$ cat config.mk
export PLATFORM = asap7
export DESIGN_NAME = pipeline_drain
export DESIGN_NICKNAME = d
export VERILOG_FILES = /design/src/rtl/pipeline_drain_pkg.sv /design/src/rtl/stall_fifo.sv /design/src/rtl/pipeline_drain.sv
export SDC_FILE = /design/constraint.sdc
export NUM_CORES = 1
export LEC_CHECK = 0
export BUFFER_PORTS_ARGS = -buffer_cell BUFx4_ASAP7_75t_R
export CAP_MARGIN = 20
export CORE_ASPECT_RATIO = 0.7
export CORE_MARGIN = 1
export CORE_UTILIZATION = 55
export CORNER = WC
export CTS_BUF_LIST = BUFx4_ASAP7_75t_R BUFx8_ASAP7_75t_R
export CTS_CLUSTER_DIAMETER = 50
export DETAILED_ROUTE_END_ITERATION = 16
export PLACE_DENSITY_LB_ADDON = 0.15
export SLEW_MARGIN = 0
export SYNTH_ARGS = -nofsm -noshare
export SYNTH_HDL_FRONTEND = slang
export SYNTH_HIERARCHICAL = 1
export SYNTH_MINIMUM_KEEP_SIZE = 0
export SYNTH_SLANG_ARGS = --single-unit
$ cat constraint.sdc
# times in ps, capacitances in fF
create_clock -name clk -period 723 [get_ports clk]
set_clock_uncertainty 10 [all_clocks]
set_input_delay 36.15 -clock clk [delete_from_list [all_inputs] [get_ports clk]]
set_output_delay 36.15 -clock clk [all_outputs]
set_load 5 [all_outputs]
$ cat src/rtl/pipeline_drain_pkg.sv
// pipeline_drain_pkg: shared widths, address offset and entry layout for the drain stage.
package pipeline_drain_pkg;
    localparam int ADDRESS_WIDTH = 8;
    localparam int ID_WIDTH = 4;
    localparam int PIPELINE_DEPTH = 4;
    // Sum of the per-stage offsets (i+1)*3 added by the jumbling pipeline.
    localparam logic [ADDRESS_WIDTH-1:0] TOTAL_OFFSET =
        ADDRESS_WIDTH'((3 * PIPELINE_DEPTH * (PIPELINE_DEPTH + 1) / 2) % (1 << ADDRESS_WIDTH));
    typedef struct packed {
        logic [ADDRESS_WIDTH-1:0] addr;
        logic [ID_WIDTH-1:0] id;
    } entry_t;
    function automatic logic [ADDRESS_WIDTH-1:0] recover_addr(input logic [ADDRESS_WIDTH-1:0] a);
        return a - TOTAL_OFFSET;
    endfunction
endpackage

$ cat src/rtl/stall_fifo.sv
// stall_fifo: synchronous FIFO with full/empty flags; read data reads zero while empty.
module stall_fifo #(
    parameter int WIDTH = 8,
    parameter int DEPTH = 4
) (
    input  logic             clk,
    input  logic             reset,
    input  logic             wr_en,
    input  logic [WIDTH-1:0] wr_data,
    input  logic             rd_en,
    output logic [WIDTH-1:0] rd_data,
    output logic             full,
    output logic             empty
);
    localparam int AW = $clog2(DEPTH);
    localparam int CW = AW + 1;
    logic [WIDTH-1:0] mem [DEPTH];
    logic [AW-1:0] wr_ptr_q, wr_ptr_d, rd_ptr_q, rd_ptr_d;
    logic [CW-1:0] count_q, count_d;
    logic push, pop;
    assign full = count_q == CW'(DEPTH);
    assign empty = count_q == '0;
    assign push = wr_en & ~full;
    assign pop = rd_en & ~empty;
    assign rd_data = empty ? '0 : mem[rd_ptr_q];
    always_comb begin
        wr_ptr_d = push ? wr_ptr_q + AW'(1) : wr_ptr_q;
        rd_ptr_d = pop ? rd_ptr_q + AW'(1) : rd_ptr_q;
        count_d = count_q + CW'(push) - CW'(pop);
    end
    always_ff @(posedge clk) begin
        if (reset) begin
            wr_ptr_q <= '0;
            rd_ptr_q <= '0;
            count_q <= '0;
        end else begin
            wr_ptr_q <= wr_ptr_d;
            rd_ptr_q <= rd_ptr_d;
            count_q <= count_d;
        end
    end
    always_ff @(posedge clk) begin
        if (push) mem[wr_ptr_q] <= wr_data;
    end
endmodule

$ cat src/rtl/pipeline_drain.sv
// pipeline_drain: buffers the last pipeline stage output, un-jumbles addresses and
// flags transaction IDs that arrive out of sequence.
module pipeline_drain
    import pipeline_drain_pkg::*;
#(
    parameter int FIFO_DEPTH = 4
) (
    input  logic                     clk,
    input  logic                     reset,
    input  logic [ADDRESS_WIDTH-1:0] in_address,
    input  logic [ID_WIDTH-1:0]      in_id,
    input  logic                     in_valid,
    output logic                     out_stall,
    output logic [ADDRESS_WIDTH-1:0] out_address,
    output logic [ID_WIDTH-1:0]      out_id,
    output logic                     out_valid,
    input  logic                     in_stall,
    output logic                     id_error,
    output logic [7:0]               error_count
);
    entry_t wr_entry, rd_entry;
    logic full, empty, accept, pop, mismatch;
    logic [ID_WIDTH-1:0] expected_id_q, expected_id_d;
    logic [7:0] error_count_q, error_count_d;
    logic id_error_q, id_error_d;
    // Stall comes from the registered full flag only, so a pop never frees a slot in the same cycle.
    assign out_stall = full;
    assign out_valid = ~empty;
    assign accept = in_valid & ~full;
    assign pop = ~empty & ~in_stall;
    assign wr_entry = '{addr: recover_addr(in_address), id: in_id};
    stall_fifo #(.WIDTH($bits(entry_t)), .DEPTH(FIFO_DEPTH)) u_fifo (
        .clk(clk),
        .reset(reset),
        .wr_en(accept),
        .wr_data(wr_entry),
        .rd_en(pop),
        .rd_data(rd_entry),
        .full(full),
        .empty(empty)
    );
    assign out_address = rd_entry.addr;
    assign out_id = rd_entry.id;
    assign id_error = id_error_q;
    assign error_count = error_count_q;
    always_comb begin
        mismatch = accept && (in_id != expected_id_q);
        expected_id_d = accept ? in_id + ID_WIDTH'(1) : expected_id_q;
        error_count_d = (mismatch && error_count_q != 8'hFF) ? error_count_q + 8'd1 : error_count_q;
        id_error_d = id_error_q | mismatch;
    end
    always_ff @(posedge clk) begin
        if (reset) begin
            expected_id_q <= '0;
            error_count_q <= '0;
            id_error_q <= 1'b0;
        end else begin
            expected_id_q <= expected_id_d;
            error_count_q <= error_count_d;
            id_error_q <= id_error_d;
        end
    end
endmodule

### After elaboration in Yosys (flattened, before gate mapping)

Memories as Yosys holds them, arrays and structs flattened. A register that Yosys moved wholly into a read port is not among the register bits.
Index checks and enable logic that the tools add are counted.

* register bits: 20
* RAM bits: 48
* logic and storage cells: 33
* memories: 1

Memories
* u_fifo.mem: words 4, bits a word 12, rd ports 1, clocked after Yosys merged registers in 1, write ports 1, RTL line stall_fifo.sv:17 `logic [WIDTH-1:0] mem [DEPTH];`

* $add $sub $neg: 7
* equality and inequality tests: 3
* muxes and demuxes: 5
* bitwise operators: 8
* reduce and logical (&&, ||, !) cells: 3

Operator list (number)
* 12-bit 2-to-1 mux: 1
* 8-bit by 1-bit adder with 8-bit output, second input constant: 1
* 8-bit inequality test, second input constant: 1
* 8-bit by 5-bit subtractor with 8-bit output, second input constant: 1
* 2-bit by 1-bit adder with 2-bit output, second input constant: 2
* 4-bit by 1-bit adder with 4-bit output, second input constant: 1
* 1-bit bitwise AND: 4
* 2-bit 2-to-1 mux: 2
* 4-bit inequality test: 1
* 3-bit by 1-bit adder with 3-bit output: 1
* 3-bit equality test, second input constant: 1
* 3-bit logical NOT: 1
* 1-bit inverter: 3
* 3-bit by 1-bit subtractor with 3-bit output: 1
* 1-bit logical AND: 2
* 1-bit 2-to-1 mux: 2
* 1-bit OR: 1

### Depth between registers and ports, before layout

Gate-level depths: netlist of the first run.

* depth in word-level cells: 6
* depth in mapped cells: 12
* gate-level depth less buffers: 11

### Hierarchy

Netlist of the first run, hierarchy kept.

By module, submodules not included
* stall_fifo: instances 1, cells an instance 317, area each 39.672 um2, seq. area each 16.621 um2
* pipeline_drain: instances 1, cells an instance 110, area each 14.186 um2, seq. area each 3.791 um2

### Worst setup path before layout of the first run

Ideal clock, no wire load.

* kind: register -> register
* start: register u_fifo.count_q[1]
* end: register u_fifo.count_q[2]
* data arrival time: 600.4 ps
* data required time: 684.8 ps
* path slack: 84.5 ps
* stages on the path, launching flop included: 13
* buffers on the path: 1
* cell sequence: DFFHQNx1 > NAND2x2 > NOR2x1 > INVx1 > NAND2x1 > INVx1 > BUFx3 > AO21x1 > OR2x2 > FAx1 > XNOR2x2 > XNOR2x2 > AND2x2

* longest elaborated chain between the ends: 6
* elaborated cells on any way between the ends: 10

Ends and longest elaborated chain
* start, declared: RTL line stall_fifo.sv:19 `logic [CW-1:0] count_q, count_d;`
* start signal, assigned: RTL line stall_fifo.sv:39 `count_q <= count_d;`
* 3-bit equality test: RTL line stall_fifo.sv:21 `assign full = count_q == CW'(DEPTH);`
* via out_stall: RTL line pipeline_drain.sv:13 `output logic out_stall,`
* 1-bit inverter: RTL line pipeline_drain.sv:29 `assign accept = in_valid & ~full;`
* 1-bit bitwise AND: RTL line pipeline_drain.sv:29
* via accept: RTL line pipeline_drain.sv:22 `logic full, empty, accept, pop, mismatch;`
* 1-bit bitwise AND: RTL line stall_fifo.sv:23 `assign push = wr_en & ~full;`
* 3-bit by 1-bit adder with 3-bit output: RTL line stall_fifo.sv:29 `count_d = count_q + CW'(push) - CW'(pop);`
* 3-bit by 1-bit subtractor with 3-bit output: RTL line stall_fifo.sv:29

The timed path passes the listed nets, and every way through them passes these cells.
A chain may end at the register's enable or synchronous reset.

### Worst setup path in the final report of the first run

* start: register u_fifo.count_q[1]
* end: register u_fifo.count_q[2]

* longest elaborated chain between the ends: 6
* elaborated cells on any way between the ends: 10

Ends and longest elaborated chain (RTL line)
* 3-bit equality test: stall_fifo.sv:21
* 1-bit inverter: pipeline_drain.sv:29
* 1-bit bitwise AND: pipeline_drain.sv:29
* via accept: pipeline_drain.sv:22
* 1-bit bitwise AND: stall_fifo.sv:23
* 3-bit by 1-bit adder with 3-bit output: stall_fifo.sv:29
* 3-bit by 1-bit subtractor with 3-bit output: stall_fifo.sv:29

The timed path passes the listed nets, and every way through them passes these cells.

==> results of run 1 <==
registers in the layout (all words and copies together) (netlist names), named ones only:
signal / cells
u_fifo/count_q: 3
expected_id_q: 4
id_error: 1
u_fifo/wr_ptr_q: 2
u_fifo/rd_ptr_q: 2
u_fifo/mem: 48
error_count: 8
cell usage after synthesis, types with 8 or more instances:
cell type  count
DFFHQNx1      70
INVx1         59
AO21x1        42
NAND2x1       36
OA211x2       36
NOR2x1        33
AND3x1        31
BUFx2         19
OA21x2        17
XNOR2x2       10
XOR2x2         9
AO21x2         8
worst paths after layout:
kind / to / depth (start not counted)
max: u_fifo/count_q[2]$_SDFF_PP0_ / 11
min reg2reg: error_count[7]$_SDFFE_PP0P_ / 1
max reg2reg: u_fifo/count_q[2]$_SDFF_PP0_ / 11
min: u_fifo/mem[3][4]$_DFFE_PP_ / 3
kinds of logic after synthesis:
kind of cell	synth area share, %
flops	37.9
xor+xnor	5.98
fa+ha+maj	0.379
compound gates	23.2
simple gates	21.7
buf+inv	10.8
worst max-delay path: stages (launching register included):
cell	delay, ps
DFFHQNx1	118
NAND2x2	55
NOR2x1	35
INVx1	40
NAND2x1	24
INVx1	68
XNOR2x2	64
NOR2x1	24
FAx1	43
XNOR2x2	65
XNOR2x2	43
AND2x2	28
metal layers:
metal	wire, µm	track usage, %	up-vias
M1	-	-	1460
M2	414	20.7	1899
M3	408	14.7	193
M4	88	3.24	32
M5	22	2.21	0
M6	0	0	0
M7	0	0	-
power by group through the flow:
| stage | registers [µW] | clock network, µW | logic (µW) |
|---|---|---|---|
| detailed placement | 187 | 0 | 200 |
| CTS | 184 | 57.6 | 201 |
| finish | 184 | 57.0 | 200 |
| global route | 186 | 60.6 | 210 |
| global placement | 187 | 0 | 198 |
| floorplan | 182 | 0 | 178 |
placed cells by master, fill, tap and decap left out, types with 3 or more instances in the layout:
cell type / n
DFFHQNx1: 69
INVx1: 59
BUFx4: 49
AO21x1: 42
NAND2x1: 36
OA211x2: 36
NOR2x1: 33
AND3x1: 31
OA21x2: 17
XNOR2x2: 10
BUFx2: 10
XOR2x2: 9
AO21x2: 8
OR3x1: 5
AND2x2: 4
OR4x1: 4
AOI21x1: 4
OAI21x1: 3
OR2x2: 3
AO31x2: 3
layout make-up:
cell class	count	area share (%)
multi-input cells	264	47.1
flip-flops and latches	70	34.8
repair buffers	49	7.99
inverters	60	4.54
well taps	60	2.98
clock buffers	12	2.21
clock inverters	4	0.447
through the flow:
step,instances,power [µW],cell area [µm²],utilization (%),hold WS [ps]
finish,519,441,58.7,61.6,7.80
global route,519,457,58.7,61.6,4.01
CTS,519,442,58.7,61.6,5.51
detailed placement,495,387,56.6,59.4,66.9
global placement,495,385,56.6,59.4,66.7
floorplan,427,360,53.9,-,17.5
==> impl_metrics.ini, run 1 <==
[cts]
cts_buffers = 9
clkSinkCount = 70
root_buffer = BUFx4
postCtsHoldBufs = 8
cts_max_level = 3
cts_tree = done
cts_buffer_depth = 2
cts.clk_slew.worst_paths_ps = 34
cts-resized-gates = 0
clock_latency_ps = 91
cts_setup_buffers = 0

[route]
via_count = 3584
ant_nets = 0
drt_iter0_markers = 82
firstDrtPassIters = 3
viasPerCell = 6.91
drt-total-wl_um = 934
drc = 0
avgRoutedWirePerCell_um = 1.80

[timing]
setup_viol = 0
worst_slew_pin_slew_ps = 195
max_slew_margin_pct = 39.0
rsz0062_at_grt = no
fin_crit_ps = 639
tns_ps = 0
maxSlewViolCount = 0
hold_viol = 0
min_period_over_period_pct = 88.4
max_freq_mhz = 1560
fin_ws_ps = 83.9

[place]
dp_hpwl_um = 646
numPortBuffers = 38
pre_cts_ws_ps = 87.7
gp_congestion = 0.534

[setup_path]
start_kind = flop
critical_path_required_ps = 786
critical_path.startpoint = u_fifo/count_q[1]$_SDFF_PP0_
path_max_fanout = 12
path_class = reg2reg
critPathCaptureType = flop
reg2reg_slack_ps = 84
reg2reg_from = u_fifo/count_q[1]$_SDFF_PP0_
crit_arrival_ps = 702

[pwr]
switching_power_uw = 151
leakagePower_uw = 0.714
power_density_nw_per_um2 = 7500
p_sw_share_pct = 34.3
p_int_uw = 289
combPwrFrac_pct = 45.4
power_frac_seq_pct = 41.7
p_clk_share_pct = 12.9
vdd_drop_max_uv = 1960

[logic_synthesis]
yosysWarnings = 33
post_synth.cell_area_avg_um2 = 0.126
synth_area_um2 = 53.9
synth.top_cell.area_share_pct = 37.9
synth.area.top_cells = DFFHQNx1 38%, OA211x2 7.8%, AO21x1 6.8%
ys_ff_latch = 70
seq_area_frac_synth_pct = 37.9
synth_top_area_cell = DFFHQNx1
synth_cells = 427
async_reset_ff_share_pct = 0
ys.flop_type = DFFHQNx1
synth_cell_types = 35
synth_nets = 444

[global_routing]
grt_max_degree = 31
grt_pass1_wl_um = 1520
grt_use_total_pct = 8.32
grt_pass1_vias = 3254
grt_overflow = 0

[job]
maxCapViolations = 0

[die]
rows = 30
die_h_um = 10.3
die_area_um2 = 142
ios = 39
core_um2 = 95.4
initial_core_util_pct = 56.5
die_w_um = 13.8

[cells_and_area]
fillers = 531
diodes = 0
multi_input_area_um2 = 27.6
drive_above_1_share_pct = 35.1
area_growth_syn_to_layout_pct = 9.07
nNetsFinal = 471
seq_area_um2 = 20.4

[min_path]
min_from = in_address[0]
hold_class = in2reg

[outcome]
status = finished, final reports clean
No activity file was read; power rests on OpenSTA's default activity.
==> run 2: changes to the inputs <==
CORE_UTILIZATION = 30   (was 55)
CTS_BUF_LIST = BUFx8_ASAP7_75t_R BUFx16f_ASAP7_75t_R   (was BUFx4_ASAP7_75t_R BUFx8_ASAP7_75t_R)
==> impl_metrics.ini, run 2 (synthesized netlist as in run 1, its figures left out) <==
[pwr]
power_density_nw_per_um2 = 7700
leakagePower_uw = 0.723
vdd_drop_max_uv = 2060
switching_power_uw = 154
combPwrFrac_pct = 43.8
p_clk_share_pct = 16.2
p_sw_share_pct = 33.5
p_int_uw = 304
power_frac_seq_pct = 40.1

[global_routing]
grt_pass1_vias = 3240
grt_use_total_pct = 5.58
grt_overflow = 0
grt_pass1_wl_um = 1660
grt_max_degree = 37

[timing]
maxSlewViolCount = 0
min_period_over_period_pct = 87.1
hold_viol = 0
fin_crit_ps = 630
max_freq_mhz = 1590
max_slew_margin_pct = 38.0
rsz0062_at_grt = no
tns_ps = 0
worst_slew_pin_slew_ps = 198
setup_viol = 0

[die]
die_area_um2 = 238
core_um2 = 177
initial_core_util_pct = 30.4
ios = 39
rows = 41
die_w_um = 18.0
die_h_um = 13.2

[route]
drt_iter0_markers = 69
via_count = 3493
drt-total-wl_um = 1050
avgRoutedWirePerCell_um = 1.95
drc = 0
firstDrtPassIters = 3
ant_nets = 0
viasPerCell = 6.53

[place]
numPortBuffers = 38
dp.cells = 517
postPlaceCellArea_um2 = 57.2
gp_congestion = 0.530
dp_hpwl_um = 731

[cells_and_area]
top_register = u_fifo/mem
nNetsFinal = 465
final_common_cell = DFFHQNx1
drive_above_1_share_pct = 34.0
largest_reg_flops = 48
area_growth_syn_to_layout_pct = 10.7
finalInstanceArea_um2 = 59.6
final_util_pct = 33.7
final_cell_count_no_fill = 535
layout_common_cells = 69 x DFFHQNx1, 60 x INVx1, 42 x AO21x1
diodes = 0

[job]
maxCapViolations = 0

[setup_path]
path_max_fanout = 12
critical_path_required_ps = 774
reg2reg_slack_ps = 93
critPathCaptureType = flop
path_class = reg2reg
crit_arrival_ps = 681
start_kind = flop

[cts]
cts_max_level = 3
clock_latency_ps = 76
cts.clk_slew.worst_paths_ps = 23
clkSinkCount = 70
cts_tree = done
cts_buffer_depth = 2
cts_setup_buffers = 0
root_buffer = BUFx8
cts_buffers = 9

[min_path]
hold_class = in2reg

[outcome]
status = finished, final reports clean
run 2: changes by cell type in the layout (fill, tap and decap cells not counted), sizes merged:
cell / delta
INV: +1
BUF: -7
run 2: routing by layer:
| metal | track usage [%] | wire length [µm] | up-vias | part of all wire, % |
|---|---|---|---|---|
| M4 | 2.11 | 66 | 33 | 6.3 |
| M3 | 9.37 | 434 | 125 | 42 |
| M5 | 1.72 | 26 | 0 | 2.5 |
| M6 | 0 | 0 | 0 | 0 |
| M2 | 14.4 | 517 | 1887 | 49 |
| M1 | - | - | 1448 | - |
| M7 | 0 | 0 | - | 0 |
run 2: worst max-delay path: stages, from the launching register on:
cell	delay, ps
DFFHQNx1	115
NAND2x2	54
NOR2x1	35
INVx1	38
NAND2x1	23
INVx1	67
XNOR2x2	63
NOR2x1	24
FAx1	45
XNOR2x2	66
XNOR2x2	43
AND2x2	28
run 2: worst paths after layout:
kind / cells after the start / from / endpoint
max reg2reg: 11 / u_fifo/count_q[1]$_SDFF_PP0_ / u_fifo/count_q[2]$_SDFF_PP0_
max: 11 / u_fifo/count_q[1]$_SDFF_PP0_ / u_fifo/count_q[2]$_SDFF_PP0_
min: 3 / reset / error_count[7]$_SDFFE_PP0P_
min reg2reg: 1 / error_count[7]$_SDFFE_PP0P_ / error_count[7]$_SDFFE_PP0P_
run 2: repair_timing:
| action | in CTS | in global routing |
|---|---|---|
| gates resized for setup | 0 | 0 |
| endpoints found under the hold margin | 6 | 0 |
| hold buffers | 2 | 0 |
run 2: through the flow:
stage          total power, µW  hold WS, ps  setup slack (ps)
4_1_cts                    463         4.91              88.9
5_1_grt                    479         4.09              63.2
3_3_place_gp               389         68.5               105
2_1_floorplan              360         17.5              84.5
6_report                   459         5.71              93.3
3_5_place_dp               390         68.1              85.5
run 2: power by group through the flow:
stage / logic (µW) / clock network (µW) / registers [µW]
2_1_floorplan: 178 / 0 / 182
6_report: 201 / 74.2 / 184
3_5_place_dp: 202 / 0 / 187
4_1_cts: 203 / 75.7 / 184
3_3_place_gp: 201 / 0 / 188
5_1_grt: 213 / 79.5 / 187
run 2: final cells by class:
class	instances	area, µm²
Fill cell	839	117
Multi-Input combinational cell	264	27.6
Sequential cell	70	20.4
Timing Repair Buffer	43	4.26
Inverter	60	2.67
Tap cell	82	2.39
Clock buffer	11	1.92
Clock inverter	5	0.292
==> run 3: changes to the inputs <==
PLACE_DENSITY_LB_ADDON = unset   (was 0.15)
==> impl_metrics.ini, run 3 (synthesized netlist as in run 1, its figures left out) <==
[cells_and_area]
drive_above_1_share_pct = 34.2
largest_reg_flops = 48
layout_common_cells = 69 x DFFHQNx1, 59 x INVx1, 42 x AO21x1
final_util_pct = 33.8
diodes = 0
nNetsFinal = 465
final_common_cell = DFFHQNx1
top_register = u_fifo/mem
area_growth_syn_to_layout_pct = 11.2

[setup_path]
crit_arrival_ps = 677
slowest_stage = DFFHQNx1
crit_top_cell = XNOR2x2
path_cells = NAND2x2 > NOR2x1 > INVx1 > NAND2x1 > INVx1 > XNOR2x2 > NOR2x1 > FAx1 > XNOR2x2 > XNOR2x2 > AND2x2
critPathCaptureType = flop
start_kind = flop
slowest_delay_ps = 116
path_max_fanout = 12
critical_path_required_ps = 771
path_class = reg2reg

[timing]
rsz0062_at_grt = no
tns_ps = 0
fin_crit_ps = 629
maxSlewViolCount = 0
max_freq_mhz = 1590
max_slew_margin_pct = 33.6
worst_slew_pin_slew_ps = 213
min_period_over_period_pct = 87.0
setup_viol = 0
hold_viol = 0

[route]
firstDrtPassIters = 4
via_count = 3588
drt_iter0_markers = 82
drt-total-wl_um = 1010
avgRoutedWirePerCell_um = 1.88
viasPerCell = 6.71
drc = 0
ant_nets = 0

[cts]
cts_tree = done
cts_buffers = 9
cts.clk_slew.worst_paths_ps = 23
cts_max_level = 3
clkSinkCount = 70
root_buffer = BUFx8
cts_buffer_depth = 2
cts_setup_buffers = 0
clock_latency_ps = 76

[die]
core_um2 = 177
die_h_um = 13.2
die_w_um = 18.0
initial_core_util_pct = 30.4
ios = 39
die_area_um2 = 238
rows = 41

[place]
numPortBuffers = 38
gp_congestion = 0.537
dp_hpwl_um = 699

[pwr]
leakagePower_uw = 0.729
vdd_drop_max_uv = 2720
power_density_nw_per_um2 = 7790

[job]
maxCapViolations = 0

[outcome]
status = finished, final reports clean

[min_path]
hold_class = in2reg

[global_routing]
grt_pass1_wl_um = 1630
grt_pass1_vias = 3320
grt_max_degree = 33
grt_overflow = 0
grt_use_total_pct = 5.31
run 3: cell count changes in the layout (fill, tap and decap cells not counted), sizes merged:
cell,before,now
BUF,54,56
INV,65,63
run 3: repair_timing:
action	in CTS	in global routing
hold buffers	2	0
gates resized for setup	0	0
hold endpoints to repair	6	0
run 3: per-layer routing:
layer  vias to the layer above  wire, µm  track usage, %
M7                           -         0               0
M6                           0         0               0
M5                           0        29            1.70
M4                          40        72            1.90
M3                         172       442            9.39
M2                        1927       461            13.2
M1                        1449         -               -
run 3: worst max-delay path, delay by kind of cell (launching register included):
kind | cells | cell delay [ps]
xor+xnor | 3 | 172
fa+ha+maj | 1 | 42
buf+inv | 2 | 106
flops | 1 | 116
simple gates | 5 | 162
run 3: cell type report:
| type | instances | area, µm² |
|---|---|---|
| Multi-Input combinational cell | 264 | 27.6 |
| Tap cell | 82 | 2.39 |
| Sequential cell | 70 | 20.4 |
| Clock buffer | 13 | 2.27 |
| Fill cell | 814 | 117 |
| Inverter | 60 | 2.67 |
| Timing Repair Buffer | 43 | 4.29 |
| Clock inverter | 3 | 0.190 |
run 3: final timing paths:
check,slack [ps],end,start,depth (start not counted)
worst max-delay path,94,u_fifo/count_q[2]$_SDFF_PP0_,u_fifo/count_q[1]$_SDFF_PP0_,11
worst min-delay path,8,u_fifo/wr_ptr_q[1]$_SDFFE_PP0P_,reset,3
worst max register to register,94,u_fifo/count_q[2]$_SDFF_PP0_,u_fifo/count_q[1]$_SDFF_PP0_,11
worst min register to register,84,error_count[7]$_SDFFE_PP0P_,error_count[7]$_SDFFE_PP0P_,1
run 3: power breakdown:
part / internal [µW] / switching [µW]
Clock: 48.4 / 32.4
Combinational: 106 / 94.4
Sequential: 157 / 27.6
run 3: per-stage QoR:
stage | worst slack, ps | power, µW | instances | instance area, µm² | hold slack (ps)
4_1_cts | 95.4 | 469 | 535 | 59.9 | 5.19
5_1_grt | 62.8 | 483 | 535 | 59.9 | 3.63
3_3_place_gp | 108 | 388 | 517 | 57.3 | 66.8
3_5_place_dp | 93.5 | 389 | 517 | 57.3 | 67.0
2_1_floorplan | 84.5 | 360 | 427 | 53.9 | 17.5
6_report | 94.3 | 466 | 535 | 59.9 | 7.56
